**src/rtl/uart_io_pkg.sv**
```systemverilog
// Shared types for the UART IN/OUT sequencer: FSM states, completion codes, status bit positions.
// Pure declarations; no timing or flow control of its own.
package uart_io_pkg;

  typedef enum logic [3:0] {
    IDLE,
    ST_AR,
    ST_R,
    GAP,
    DAT_AR,
    DAT_R,
    TX_AW,
    TX_B,
    DONE
  } io_state_t;

  localparam logic [1:0] ERR_OK      = 2'b00;
  localparam logic [1:0] ERR_BUS     = 2'b01;
  localparam logic [1:0] ERR_TIMEOUT = 2'b10;

  localparam int STAT_RX_VALID = 0;
  localparam int STAT_TX_FULL  = 3;

  function automatic logic [15:0] sat_inc16(input logic [15:0] v);
    return (v == 16'hFFFF) ? v : v + 16'd1;
  endfunction

endpackage

```
**src/rtl/axil_single_master.sv**
```systemverilog
// One-shot AXI4-Lite master: a start pulse launches a single read (AR/R) or write (AW/W/B); VALIDs
// rise one cycle after start and hold until their handshake, so slave READY stalls are absorbed.
module axil_single_master (
  input  logic        CLK,
  input  logic        RST,
  input  logic        rd_start,
  input  logic        wr_start,
  input  logic [3:0]  addr,
  input  logic [7:0]  wbyte,
  output logic        ar_hs,
  output logic        rd_done,
  output logic [1:0]  rd_resp,
  output logic [7:0]  rd_byte,
  output logic        wr_sent,
  output logic        wr_done,
  output logic [1:0]  wr_resp,
  output logic [3:0]  ARADDR,
  output logic        ARVALID,
  input  logic        ARREADY,
  input  logic [31:0] RDATA,
  input  logic [1:0]  RRESP,
  input  logic        RVALID,
  output logic        RREADY,
  output logic [3:0]  AWADDR,
  output logic        AWVALID,
  input  logic        AWREADY,
  output logic [31:0] WDATA,
  output logic [3:0]  WSTRB,
  output logic        WVALID,
  input  logic        WREADY,
  input  logic [1:0]  BRESP,
  input  logic        BVALID,
  output logic        BREADY
);

  logic wr_active;
  logic unused_rdata_hi;

  assign ar_hs   = ARVALID & ARREADY;
  assign rd_done = RVALID & RREADY;
  assign rd_resp = RRESP;
  assign rd_byte = RDATA[7:0];
  assign wr_done = BVALID & BREADY;
  assign wr_resp = BRESP;
  assign WSTRB   = 4'b0001;
  assign unused_rdata_hi = ^RDATA[31:8];

  // AW and W retire independently; the write is fully sent once neither is still pending after this edge.
  assign wr_sent = wr_active & ~(AWVALID & ~AWREADY) & ~(WVALID & ~WREADY);

  always_ff @(posedge CLK or posedge RST) begin
    if (RST) begin
      ARADDR    <= '0;
      ARVALID   <= 1'b0;
      RREADY    <= 1'b0;
      AWADDR    <= '0;
      AWVALID   <= 1'b0;
      WDATA     <= '0;
      WVALID    <= 1'b0;
      BREADY    <= 1'b0;
      wr_active <= 1'b0;
    end else begin
      if (rd_start) begin
        ARADDR  <= addr;
        ARVALID <= 1'b1;
      end else if (ar_hs) begin
        ARVALID <= 1'b0;
        RREADY  <= 1'b1;
      end
      if (rd_done) RREADY <= 1'b0;

      if (wr_start) begin
        AWADDR    <= addr;
        WDATA     <= {24'b0, wbyte};
        AWVALID   <= 1'b1;
        WVALID    <= 1'b1;
        wr_active <= 1'b1;
      end else begin
        if (AWVALID && AWREADY) AWVALID <= 1'b0;
        if (WVALID && WREADY)   WVALID  <= 1'b0;
        if (wr_sent) begin
          wr_active <= 1'b0;
          BREADY    <= 1'b1;
        end
      end
      if (wr_done) BREADY <= 1'b0;
    end
  end

endmodule

```
**src/rtl/uart_io_ctrl.sv**
```systemverilog
// Executes core IN/OUT byte requests against an AXI4-Lite UART: polls status, moves the byte, pulses a response.
// One request in flight; REQ_READY only in IDLE, so the core holds its request until accepted.
module uart_io_ctrl
  import uart_io_pkg::*;
#(
  parameter logic [3:0]  STAT_ADDR = 4'h8,
  parameter logic [3:0]  RX_ADDR   = 4'h0,
  parameter logic [3:0]  TX_ADDR   = 4'h4,
  parameter int unsigned POLL_GAP  = 4,
  parameter int unsigned MAX_POLLS = 0
) (
  input  logic        CLK,
  input  logic        RST,
  input  logic        REQ_VALID,
  output logic        REQ_READY,
  input  logic        REQ_WRITE,
  input  logic [7:0]  REQ_WDATA,
  output logic        RSP_VALID,
  output logic [7:0]  RSP_RDATA,
  output logic [1:0]  RSP_ERR,
  output logic        BUSY,
  output logic [3:0]  ARADDR,
  output logic        ARVALID,
  input  logic        ARREADY,
  input  logic [31:0] RDATA,
  input  logic [1:0]  RRESP,
  input  logic        RVALID,
  output logic        RREADY,
  output logic [3:0]  AWADDR,
  output logic        AWVALID,
  input  logic        AWREADY,
  output logic [31:0] WDATA,
  output logic [3:0]  WSTRB,
  output logic        WVALID,
  input  logic        WREADY,
  input  logic [1:0]  BRESP,
  input  logic        BVALID,
  output logic        BREADY
);

  localparam logic [15:0] MAX_P    = MAX_POLLS[15:0];
  localparam logic [15:0] GAP_LAST = (POLL_GAP == 0) ? 16'd0 : 16'(POLL_GAP - 1);

  io_state_t   state;
  logic        is_wr;
  logic [7:0]  tx_byte;
  logic [15:0] poll_cnt;
  logic [15:0] gap_cnt;
  logic        rd_start;
  logic        wr_start;
  logic [3:0]  ax_addr;

  logic        ar_hs;
  logic        rd_done;
  logic [1:0]  rd_resp;
  logic [7:0]  rd_byte;
  logic        wr_sent;
  logic        wr_done;
  logic [1:0]  wr_resp;
  logic        poll_ok;
  logic [15:0] poll_nxt;

  assign poll_ok  = is_wr ? ~rd_byte[STAT_TX_FULL] : rd_byte[STAT_RX_VALID];
  assign poll_nxt = sat_inc16(poll_cnt);

  always_ff @(posedge CLK or posedge RST) begin
    if (RST) begin
      state     <= IDLE;
      REQ_READY <= 1'b1;
      BUSY      <= 1'b0;
      RSP_VALID <= 1'b0;
      RSP_RDATA <= '0;
      RSP_ERR   <= ERR_OK;
      is_wr     <= 1'b0;
      tx_byte   <= '0;
      poll_cnt  <= '0;
      gap_cnt   <= '0;
      rd_start  <= 1'b0;
      wr_start  <= 1'b0;
      ax_addr   <= '0;
    end else begin
      rd_start  <= 1'b0;
      wr_start  <= 1'b0;
      RSP_VALID <= 1'b0;
      case (state)
        IDLE: if (REQ_VALID) begin
          is_wr     <= REQ_WRITE;
          tx_byte   <= REQ_WDATA;
          poll_cnt  <= '0;
          REQ_READY <= 1'b0;
          BUSY      <= 1'b1;
          rd_start  <= 1'b1;
          ax_addr   <= STAT_ADDR;
          state     <= ST_AR;
        end
        ST_AR: if (ar_hs) state <= ST_R;
        ST_R: if (rd_done) begin
          if (rd_resp != 2'b00) begin
            RSP_VALID <= 1'b1;
            RSP_ERR   <= ERR_BUS;
            state     <= DONE;
          end else if (poll_ok) begin
            if (is_wr) begin
              wr_start <= 1'b1;
              ax_addr  <= TX_ADDR;
              state    <= TX_AW;
            end else begin
              rd_start <= 1'b1;
              ax_addr  <= RX_ADDR;
              state    <= DAT_AR;
            end
          end else begin
            poll_cnt <= poll_nxt;
            if (MAX_POLLS != 0 && poll_nxt == MAX_P) begin
              RSP_VALID <= 1'b1;
              RSP_ERR   <= ERR_TIMEOUT;
              state     <= DONE;
            end else if (POLL_GAP == 0) begin
              rd_start <= 1'b1;
              ax_addr  <= STAT_ADDR;
              state    <= ST_AR;
            end else begin
              gap_cnt <= '0;
              state   <= GAP;
            end
          end
        end
        GAP: begin
          if (gap_cnt == GAP_LAST) begin
            rd_start <= 1'b1;
            ax_addr  <= STAT_ADDR;
            state    <= ST_AR;
          end else begin
            gap_cnt <= gap_cnt + 16'd1;
          end
        end
        DAT_AR: if (ar_hs) state <= DAT_R;
        DAT_R: if (rd_done) begin
          RSP_RDATA <= rd_byte;
          RSP_VALID <= 1'b1;
          RSP_ERR   <= (rd_resp != 2'b00) ? ERR_BUS : ERR_OK;
          state     <= DONE;
        end
        TX_AW: if (wr_sent) state <= TX_B;
        TX_B: if (wr_done) begin
          RSP_VALID <= 1'b1;
          RSP_ERR   <= (wr_resp != 2'b00) ? ERR_BUS : ERR_OK;
          state     <= DONE;
        end
        DONE: begin
          REQ_READY <= 1'b1;
          BUSY      <= 1'b0;
          state     <= IDLE;
        end
        default: state <= IDLE;
      endcase
    end
  end

  axil_single_master u_axil (
    .CLK      (CLK),
    .RST      (RST),
    .rd_start (rd_start),
    .wr_start (wr_start),
    .addr     (ax_addr),
    .wbyte    (tx_byte),
    .ar_hs    (ar_hs),
    .rd_done  (rd_done),
    .rd_resp  (rd_resp),
    .rd_byte  (rd_byte),
    .wr_sent  (wr_sent),
    .wr_done  (wr_done),
    .wr_resp  (wr_resp),
    .ARADDR   (ARADDR),
    .ARVALID  (ARVALID),
    .ARREADY  (ARREADY),
    .RDATA    (RDATA),
    .RRESP    (RRESP),
    .RVALID   (RVALID),
    .RREADY   (RREADY),
    .AWADDR   (AWADDR),
    .AWVALID  (AWVALID),
    .AWREADY  (AWREADY),
    .WDATA    (WDATA),
    .WSTRB    (WSTRB),
    .WVALID   (WVALID),
    .WREADY   (WREADY),
    .BRESP    (BRESP),
    .BVALID   (BVALID),
    .BREADY   (BREADY)
  );

endmodule
```
**config.mk**
```make
export PLATFORM = ihp-sg13g2
export DESIGN_NAME = uart_io_ctrl
export DESIGN_NICKNAME = d
export VERILOG_FILES = /design/src/rtl/uart_io_pkg.sv /design/src/rtl/axil_single_master.sv /design/src/rtl/uart_io_ctrl.sv
export SDC_FILE = /design/constraint.sdc
export NUM_CORES = 1
export LEC_CHECK = 0
export BUFFER_PORTS_ARGS = -buffer_cell sg13g2_buf_4
export CAP_MARGIN = 20
export CELL_PAD_IN_SITES_DETAIL_PLACEMENT = 1
export CELL_PAD_IN_SITES_GLOBAL_PLACEMENT = 1
export CORE_MARGIN = 18
export CORE_UTILIZATION = 37
export CTS_CLUSTER_DIAMETER = 120
export DETAILED_ROUTE_END_ITERATION = 6
export HOLD_SLACK_MARGIN = 0.12
export PLACE_DENSITY = 0.83
export SLEW_MARGIN = 30
export SYNTH_ARGS = -nofsm -noshare
export SYNTH_HDL_FRONTEND = slang
export SYNTH_HIERARCHICAL = 1
export SYNTH_SLANG_ARGS = --single-unit
```
**constraint.sdc**
```tcl
create_clock -name CLK -period 1.1 [get_ports CLK]
set_input_delay 0.11 -clock CLK [delete_from_list [all_inputs] [get_ports CLK]]
set_output_delay 0.11 -clock CLK [all_outputs]
set_load 0.01 [all_outputs]
```
; Yosys cells after proc, flatten, opt, wreduce, memory -nomap -nowiden
; Index checks and enable logic that the tools add are counted.
[word_totals]
out_inout_bits = 62
regBits = 70
in_bits = 53
[classes]
n_eq_ne = 24
reduce_logical = 24
muxes = 67
n_addsub = 1
bitwise_logic = 12
[ops]
columns = cell, count
row1 = $mux 16, 4
row2 = $mux 4, 15
row3 = $mux 1, 34
row4 = $pmux 16 s2, 1
row5 = $pmux 4 s8, 1
row6 = $ne 2x2->1 const B, 11
row7 = $reduce_bool 2->1, 10
row8 = $add 16x1->16 const B, 1
row9 = $eq 16x2->1 const B, 1
row10 = $eq 4x3->1 const B, 4
row11 = $pmux 4 s3, 1
row12 = $mux 2, 5
row13 = $reduce_and 2->1, 5
row14 = $reduce_and 5->1, 2
row15 = $eq 4x2->1 const B, 2
row16 = $ne 2x1->1 const B, 4
row17 = $reduce_and 8->1, 1
row18 = $and 1x1->1, 7
row19 = $pmux 1 s3, 2
row20 = $pmux 2 s3, 1
row21 = $reduce_and 6->1, 1
row22 = $reduce_bool 3->1, 2
row23 = $not 1->1, 5
row24 = $eq 4x1->1 const B, 1
row25 = other kinds (5), 7

; Logic depth before layout (Yosys ltp)
; Gate-level depths: netlist (run 1).
[depth]
word_depth = 8
depth_mapped = 8
ltp_nobuf = 8

; Modules after synthesis
; The synthesis (run 1) kept the hierarchy.
[modules_own_cells]
columns = module, instances, cells_each, area_per_inst_um2
row1 = uart_io_ctrl, 1, 212, 3982.5
row2 = axil_single_master, 1, 102, 1957.7

; Worst setup path before layout (run 1)
; OpenSTA, ideal clock, no wires.
[synth_path]
path_type = register -> register
startpoint = reg gap_cnt[4]
endpoint = reg ax_addr[2]
setup_ps = 122
path_stages_with_launch = 7
required_time_ps = 978
path_buffers = 0
arrival_time_ps = 1052
setup_slack_ps = -74
path_cell_list = dfrbpq_1 > or4_1 > or4_1 > nor2_1 > nor2_1 > nor4_2 > mux2_1
[synth_between]
elab_chain_cells = 3
[synth_lines]
columns = element, line
row1 = from (decl), uart_io_ctrl.sv:48  ; logic [15:0] gap_cnt;
row2 = from (signal assigned), uart_io_ctrl.sv:134  ; gap_cnt <= gap_cnt + 16'd1;
row3 = $eq 16x2->1, uart_io_ctrl.sv:129  ; if (gap_cnt == GAP_LAST) begin
row4 = $ne 2x2->1 (no line), -
row5 = $reduce_and 6->1 (no line), -
row6 = to (signal assigned), uart_io_ctrl.sv:109  ; ax_addr <= RX_ADDR;
row7 = to (signal assigned), uart_io_ctrl.sv:120  ; ax_addr <= STAT_ADDR;
row8 = to (signal assigned), uart_io_ctrl.sv:131  ; ax_addr <= STAT_ADDR;
row9 = to (decl), uart_io_ctrl.sv:51  ; logic [3:0] ax_addr;
; No other way between the ends.
; A chain may end at the register's enable or synchronous reset.

; Final worst setup path (run 1)
[layout_path]
startpoint = in RDATA[3]
endpoint = reg gap_cnt[5]
[layout_between]
elab_chain_cells = 4
[layout_lines]
columns = element, line
row1 = from (decl), uart_io_ctrl.sv:25  ; input logic [31:0] RDATA,
row2 = $not 1->1, uart_io_ctrl.sv:63  ; assign poll_ok = is_wr ? ~rd_byte[STAT_TX_FULL] : rd_byte[STAT_RX_VALID];
row3 = $mux 1, uart_io_ctrl.sv:63
row4 = $ne 2x2->1 (no line), -
row5 = $reduce_and 5->1 (no line), -
; No other way between the ends.

==> results of run 1 <==
-- stage by stage --
step | util (%) | setup slack (ps)
6_report | 54.82 | -186.6
5_1_grt | 54.82 | -292.1
4_1_cts | 53.08 | -113.9
3_5_place_dp | 46.51 | -129.8
3_3_place_gp | 46.51 | -74.39
2_1_floorplan | - | -13.09
-- worst min-delay path, cell delays in order --
cell	delay, ps
buf_4	70
nor2_2	30
buf_1	110
nand3_1	70
o21ai_1	80
-- report_power, final --
part,internal [mW],switching [mW]
registers,3.23,0.0000000000000000212
clock network,1.15,0.765
logic,0.108,0.0954
total,4.49,0.860
-- what timing repair did --
action / 4_1_cts / 5_1_grt
resized for setup: 21 / 33
endpoints found under the hold margin: 29 / 3
setup endpoints to repair: 34 / 43
pin swaps: 24 / 27
setup buffers: 11 / 15
gates cloned: 0 / 0
hold buffers: 23 / 3
-- metal layers --
metal | GRT usage [%] | vias to the layer above
Metal5 | 0 | -
Metal2 | 23.31 | 1511
Metal3 | 10.41 | 84
Metal4 | 0.4310 | 2
Metal1 | - | 1449
-- registers in the layout, indices dropped and copies added, names as in the netlist, 2 cells and up --
name and count:
u_axil/AWADDR 4, state 4, u_axil/ARADDR 4, u_axil/WDATA 8
tx_byte 8, ax_addr 2, gap_cnt 16, RSP_RDATA 8
-- placed cells by master (no fill, tap or decap), types with 5 or more instances in the layout --
cell type,instances
xnor2_1,7
inv_1,25
a21o_1,6
nand4_1,8
xor2_1,6
mux2_2,5
tielo,32
dfrbpq_2,8
nor3_2,7
buf_1,71
buf_4,65
nand3_1,9
and2_1,6
dfrbpq_1,59
mux2_1,30
nor2_2,11
nor2_1,14
buf_2,22
nand2b_1,9
a21oi_1,9
buf_8,24
nor4_2,5
nand2_1,5
o21ai_1,9
dlygate4sd3_1,24
-- how the worst min path moves through the flow --
stage / startpoint / end / slack, ps / cells after the start
after floorplan: BVALID / u_axil/BREADY / 190 / 1
after global placement: BVALID / u_axil/BREADY / 280 / 2
after detailed placement: BVALID / u_axil/BREADY / 280 / 2
after CTS: RRESP[1] / RSP_VALID / 120 / 4
after global routing: RRESP[1] / state[3] / 170 / 5
final: RRESP[1] / state[2] / 170 / 5
-- logic make-up after synthesis --
logic type,Yosys count
AO/OA/AOI/OAI,31
XOR/XNOR,13
buffers and inverters,63
flip-flops,67
multiplexers,35
other,3
AND/OR/NAND/NOR,102
-- layout make-up --
cell class                      instances  area (µm²)
Clock buffer                           19       406.4
Inverter                               16       94.35
Sequential cell                        67        3297
Clock inverter                         13       70.76
Tie cell                               33       239.5
Timing Repair Buffer                  189        2270
Multi-Input combinational cell        181        2255
Fill cell                            1026        7114
==> results.yml, run 1 <==
synth:
  syn_avg_cell_area_um2: 18.92
  yosys.area_share.simple_pct: 16.46
  ys_warn_count: 4
  synthXorXnorAreaFrac_pct: 3.177
  yosysMostFrequentCell: "dfrbpq_1"
  synth_top_area_share_pct: 55.25
  synthCells: 314
  yosysSeqAreaShare_pct: 55.25
  ys_top_cells_by_area: "dfrbpq_1, mux2_1, buf_1"
  synth_commonest_cells: "dfrbpq_1, buf_1, mux2_1"
  synth_flop_cell: "dfrbpq_1"
  synth_comb_area_leader: "simple AND/OR/NAND/NOR gates"
  synth_compound_area_share_pct: 5.222
  synth_seq_cells: 67
  netlist_area_um2: 5940
  synth.area.mux_share_pct: 10.84
  synth.distinct_cells: 33
  yosys.area.top_type: "dfrbpq_1"
placement:
  placed_cells: 440
  gp_congestion: 0.5079
  port-buffer-count: 61
  placedInstanceArea_um2: 7325
  dp_hpwl_um: 10080
routing:
  wl_per_cell_um: 31.37
  vias: 3046
  drt_iter0_drc: 211
  firstDrtPassIters: 4
  antenna_left: 0
  vias_per_cell: 5.880
  highest_layer: "Metal5"
  drcViolationCount: 0
  wl_metal2_um: 9586
  metal4_length_um: 632
  wl_um: 16250
  wl_metal3_um: 6014
clocking:
  cts.htree.levels: 4
  clkLatencyLatePin_ps: 330
  path_clk_slew_ps: 30
  cts_made_buffers: 17
  root_buffer: "buf_4"
  cts.sinks: 67
  cts_buffer_depth: 2
  cts_tree: "built"
floorplan:
  die-width_um: 162.7
  n_tap_cell: 0
  dieArea_um2: 26470
  die_h_um: 162.7
  ios: 115
  start_util_pct: 37.72
  core_um2: 15750
  rows: 33
worst_setup_path:
  worst-path-max-fanout: 5
  crit_family: "buffers and inverters"
  worstPathCellList: "buf_4, dlygate4sd3_1, nand2b_1, nand4_1, a21o_2, buf_2, nor4_2, xnor2_1, nor2_1"
  reg2reg_from: "gap_cnt[2]"
  worst-path-buf-inv: 3
  cp-startpoint: "RDATA[3]"
  reg2reg_depth: 6
  cp-endpoint: "gap_cnt[5]"
  r2r_slack_ps: -160
  worstPathRequired_ps: 1320
  crit_type: "primary input to flip-flop"
  cp_num_cells: 9
  worst_ep_arrival_time_ps: 1510
  worstSetupStartpointType: "primary input"
  rr_endpoint: "gap_cnt[13]"
  slowest_delay_ps: 390
  cp_slowest_cell: "dlygate4sd3_1"
  end_kind: "flip-flop"
worst_hold_path:
  min_path_type: "primary input to flip-flop"
timing:
  min_period_over_period_pct: 117.0
  maxSlewViolCount: 0
  period_minus_slack_ps: 1287
  slew_headroom_pct: 90.31
  setup_tns_ps: -2734
  max_freq_mhz: 777.3
  fin_hold_ws_ps: 174.5
  rsz0062_at_grt: "true"
  clock_skew_ps: 4.346
  layout_setup_ws_ps: -186.6
  hold_viol: 0
  drv_fanout: 1
  tightest_slew_ps: 243.0
  finalSetupViolations: 22
pwr:
  p_per_area_nw_per_um2: 619.5
  ir_drop_mv: 17.34
  total_power_mw: 5.348
  leakage_nw: 455.4
cells_and_area:
  diodes: 0
  drive_gt1_share_pct: 31.27
  syn2layout_area_growth_pct: 45.33
  nets: 558
  post-route-cell-area_um2: 8633
  final_cells: 518
outcome:
  run_status: "finished with violations"
  violations: "fanout limit, setup timing"
flow_run:
  drv_cap: 0
grt:
  grt_max_degree: 17
  gr-usage-all-layers_pct: 8.135
  grt_pass1_wl_um: 23720
  grt_pass1_vias: 3124
  grt_overflow_total: 0
  antenna_found_initial: 0
(Power assumes the default switching activity.)
==> inputs of run 2 (changes only) <==
BUFFER_PORTS_ARGS = -buffer_cell sg13g2_buf_2   (was -buffer_cell sg13g2_buf_4)
==> run 2 against run 1 <==
  * The run still ends with fanout limit, setup timing unresolved
  * Critical path depth grew 1
  * Maximum frequency fell by 9.9%
  * Global-route usage down 0.48 points
  * Critical path type unchanged
  * Largest power group unchanged
==> results.yml, run 2 (synthesis gave the netlist of run 1 again) <==
outcome:
  run_status: "finished with violations"
  violations: "fanout limit, setup timing"
cells_and_area:
  final_cells: 533
  nets: 575
  final_cell_mix: "buf_1, buf_2, dfrbpq_1"
  drive_gt1_share_pct: 28.33
  regMostFlops: "gap_cnt"
  num-fill-cells: 1065
  largest_reg_flops: 16
  diodes: 0
  seq_area_um2: 3297
  syn2layout_area_growth_pct: 39.68
  multi_input_area_um2: 2259
  layout_commonest_cell: "buf_1"
routing:
  wl_um: 16240
  vias_per_cell: 5.700
  antenna_left: 0
  drt_iter0_drc: 193
  vias: 3038
  drcViolationCount: 0
  wl_metal3_um: 6028
  wl_per_cell_um: 30.47
  metal4_length_um: 552
  firstDrtPassIters: 4
  wl_metal2_um: 9657
floorplan:
  dieArea_um2: 26470
  start_util_pct: 37.72
  n_tap_cell: 0
  die-width_um: 162.7
  die_h_um: 162.7
  rows: 33
  ios: 115
  core_um2: 15750
worst_setup_path:
  worstPathRequired_ps: 1320
  worstPathCellList: "buf_2, dlygate4sd3_1, nand2b_2, nand4_1, buf_1, a21o_2, buf_1, nor3_1, xnor2_1, nor2_1"
  reg2reg_from: "is_wr"
  worst-path-max-fanout: 7
  cp_slowest_cell: "dlygate4sd3_1"
  cp-startpoint: "RDATA[3]"
  worstSetupStartpointType: "primary input"
  crit_type: "primary input to flip-flop"
  worst_ep_arrival_time_ps: 1650
  cp-endpoint: "gap_cnt[3]"
  end_kind: "flip-flop"
  slowest_delay_ps: 380
  critPathMostFrequentCell: "buf_1"
  reg2reg_depth: 8
  rr_endpoint: "gap_cnt[3]"
  r2r_slack_ps: -330
placement:
  pre_cts_slack_ps: -113.5
  dp_hpwl_um: 9888
  port-buffer-count: 61
  placed_cells: 443
  gp_congestion: 0.5078
timing:
  slew_headroom_pct: 89.31
  maxSlewViolCount: 0
  drv_fanout: 1
  clock_skew_ps: 5.103
  layout_setup_ws_ps: -327.8
  finalSetupViolations: 31
  hold_viol: 0
  period_minus_slack_ps: 1428
  max_freq_mhz: 700.4
  setup_tns_ps: -4363
  rsz0062_at_grt: "true"
  tightest_slew_ps: 268.0
  min_period_over_period_pct: 129.8
  fin_hold_ws_ps: 163.3
clocking:
  cts.htree.levels: 4
  cts_buffer_depth: 2
  cts_made_buffers: 17
  cts.sinks: 67
  cts_tree: "built"
  clkLatencyLatePin_ps: 330
  root_buffer: "buf_4"
  path_clk_slew_ps: 40
worst_hold_path:
  min_path_type: "primary input to async pin"
grt:
  grt_overflow_total: 0
  antenna_found_initial: 0
  grt_pass1_wl_um: 22620
  grt_pass1_vias: 3120
  grt_max_degree: 17
  gr-usage-all-layers_pct: 7.657
pwr:
  ir_drop_mv: 8.326
  p_per_area_nw_per_um2: 638.8
  leakage_nw: 462.9
  total_power_mw: 5.300
flow_run:
  drv_cap: 0
-- run 2: critical path: cells and delay by family --
family	cells	cell delay (ps)
buffers and inverters	4	660
and+or+nand+nor	4	520
AOI/OAI and AO/OA	1	200
xor gates and xnor gates	1	160
-- run 2: stage by stage --
stage / instance area, µm² / util (%)
after floorplan: 6183 / -
after global routing: 8297 / 52.69
final: 8297 / 52.69
after detailed placement: 6958 / 44.19
after global placement: 6958 / 44.19
after CTS: 8072 / 51.26
-- run 2: final cells by class --
| type | count | area share [%] |
|---|---|---|
| Sequential cell | 67 | 39.73 |
| Multi-Input combinational cell | 181 | 27.23 |
| Timing Repair Buffer | 206 | 23.46 |
| Clock buffer | 17 | 4.723 |
| Tie cell | 33 | 2.887 |
| Inverter | 16 | 1.115 |
| Clock inverter | 13 | 0.8528 |
-- run 2: how the worst min path moves through the flow --
| stage | endpoint | slack [ps] | startpoint | cells after the start |
|---|---|---|---|---|
| 2_1_floorplan | u_axil/BREADY | 190 | BVALID | 1 |
| 3_3_place_gp | u_axil/BREADY | 270 | BVALID | 2 |
| 3_5_place_dp | u_axil/BREADY | 270 | BVALID | 2 |
| 4_1_cts | u_axil/WVALID | 130 | WREADY | 4 |
| 5_1_grt | state[2] | 150 | RRESP[0] | 5 |
| 6_report | tx_byte[4] | 160 | RST | 3 |
-- run 2: power by group --
part	switching (mW)	internal [mW]
combinational	0.0945	0.0848
clock	0.761	1.13
sequential	0.0000000000000000202	3.23
total	0.855	4.44
-- run 2: per-layer routing --
| layer | GRT usage, % | up-vias | part of all wire, % |
|---|---|---|---|
| Metal3 | 10.51 | 62 | 37 |
| Metal2 | 20.98 | 1493 | 59 |
| Metal5 | 0 | - | 0 |
| Metal4 | 0.4310 | 0 | 3.4 |
| Metal1 | - | 1483 | - |
-- run 2: timing repair --
action	in CTS	in global routing
hold buffers	23	1
endpoints found under the setup margin	39	40
resized for setup	27	20
pin swaps	32	21
setup buffers	23	18
endpoints found under the hold margin	25	1
==> inputs of run 3 (changes only) <==
MAX_ROUTING_LAYER = Metal4   (was unset)
==> run 3 against run 2 <==
  * The flow still finishes with violations (fanout limit, setup timing)
  * Combinational power about the same
  * Cell count decreased by 0.38%
  * Design area about the same
  * First-iteration DRC count decreased by 2.6%
  * Clock power about the same
  * Critical path type unchanged
  * Largest power group unchanged
==> results.yml, run 3 (synthesis gave the netlist of run 1 again) <==
outcome:
  run_status: "finished with violations"
  violations: "fanout limit, setup timing"
worst_setup_path:
  worstSetupStartpointType: "primary input"
  worst_ep_arrival_time_ps: 1540
  crit_family: "buffers and inverters"
  end_kind: "flip-flop"
  worst-path-max-fanout: 7
  slowest_delay_ps: 380
  cp_slowest_cell: "dlygate4sd3_1"
  worstPathRequired_ps: 1310
  worst-path-buf-inv: 4
  worstPathCellList: "buf_2, dlygate4sd3_1, nand2b_2, nand4_1, buf_1, a21o_2, buf_1, nor4_2, xnor2_1, nor2_1"
  critPathMostFrequentCell: "buf_1"
  crit_type: "primary input to flip-flop"
grt:
  grt_pass1_wl_um: 22720
  grt_overflow_total: 0
  gr-usage-all-layers_pct: 10.65
  grt_pass1_vias: 3133
  antenna_found_initial: 0
  grt_max_degree: 17
pwr:
  ir_drop_mv: 12.11
  p_per_area_nw_per_um2: 638.2
  leakage_nw: 462.6
  total_power_mw: 5.290
timing:
  layout_setup_ws_ps: -228.4
  clock_skew_ps: 5.457
  slew_headroom_pct: 89.40
  tightest_slew_ps: 265.8
  maxSlewViolCount: 0
  max_freq_mhz: 752.8
  period_minus_slack_ps: 1328
  finalSetupViolations: 31
  drv_fanout: 1
  min_period_over_period_pct: 120.8
  rsz0062_at_grt: "true"
  hold_viol: 0
cells_and_area:
  syn2layout_area_growth_pct: 39.55
  multi_input_area_um2: 2259
  post-route-cell-area_um2: 8290
  drive_gt1_share_pct: 28.81
  regMostFlops: "gap_cnt"
  fin_util_pct: 52.64
  seq_area_um2: 3297
  diodes: 0
  num-fill-cells: 1070
  nets: 573
  largest_reg_flops: 16
  final_cell_mix: "buf_1, buf_2, dfrbpq_1"
  layout_commonest_cell: "buf_1"
routing:
  drcViolationCount: 0
  vias_per_cell: 5.672
  wl_um: 15520
  vias: 3012
  firstDrtPassIters: 4
  wl_per_cell_um: 29.23
  drt_iter0_drc: 188
  antenna_left: 0
floorplan:
  n_tap_cell: 0
  rows: 33
  die-width_um: 162.7
  core_um2: 15750
  ios: 115
  die_h_um: 162.7
  start_util_pct: 37.72
  dieArea_um2: 26470
clocking:
  cts_tree: "built"
  cts_made_buffers: 17
  root_buffer: "buf_4"
  cts.htree.levels: 4
  cts.sinks: 67
  cts_buffer_depth: 2
  clkLatencyLatePin_ps: 330
  path_clk_slew_ps: 40
placement:
  dp_hpwl_um: 9888
  placedInstanceArea_um2: 6958
  gp_congestion: 0.6306
  port-buffer-count: 61
flow_run:
  drv_cap: 0
worst_hold_path:
  min_path_type: "primary input to async pin"
[run 3: cell types whose count changed in the layout (fill, tap and decap cells not counted)]
cell | before | now
nor3_1 | 5 | 4
buf_4 | 1 | 2
nor4_1 | 2 | 3
nand2_2 | 2 | 3
nand2_1 | 6 | 5
nor4_2 | 6 | 5
nor3_2 | 6 | 7
buf_1 | 97 | 94
[run 3: repair_timing]
item | 4_1_cts | 5_1_grt
hold endpoints to repair | 25 | 1
gates resized for setup | 27 | 22
endpoints found under the setup margin | 39 | 40
hold buffers | 23 | 1
setup buffers | 23 | 17
pin swaps | 32 | 19
[run 3: worst reg2reg max path, delay by kind of cell, from the launching register on]
kind                      cells  stage delay [ps]
and+or+nand+nor               4              460
AOI/OAI and AO/OA             1              200
DFF                           1              200
buffers and inverters         2              220
xor gates and xnor gates      1              120
[run 3: worst paths after layout]
kind                           start         end  slack [ps]  depth (start not counted)
max                         RDATA[3]  gap_cnt[5]        -230                         10
min                              RST  tx_byte[4]         160                          3
min reg2reg                REQ_READY   REQ_READY         290                          2
max reg2reg                    is_wr  gap_cnt[5]        -210                          8
max in group asynchronous        RST  RSP_ERR[0]         720                          3
min in group CLK            RRESP[1]    state[2]         170                          5
[run 3: per-stage QoR]
stage	worst slack [ps]	hold WS (ps)	std cells	TNS (ps)
3_3_place_gp	-57.20	265.1	443	-432.8
3_5_place_dp	-113.5	270.1	443	-1679
5_1_grt	-316.0	149.8	531	-6014
6_report	-228.4	158.7	531	-3476
2_1_floorplan	-13.09	191.2	344	-34.03
4_1_cts	-130.4	128.1	517	-1774
[run 3: layout make-up]
cell class,instances,share of cell area (%)
clock buffers,17,4.728
inverters,16,1.116
clock inverters,13,0.8536
flip-flops and latches,67,39.77
repair buffers,204,23.40
multi-input cells,181,27.25
tie cells,33,2.889
[run 3: per-layer routing]
layer   track usage (%)  part of all wire, %  routed length [µm]
Metal3            10.50                   37                5802
Metal4           0.4310                  3.4                 522
Metal5                -                    0                   0
Metal2            21.05                   59                9195
[run 3: power by group]
part / switching (mW) / total, mW / internal, mW
registers: 0.0000000000000000202 / 3.23 / 3.23
logic: 0.0931 / 0.178 / 0.0848
clock network: 0.753 / 1.88 / 1.13
total: 0.846 / 5.29 / 4.44
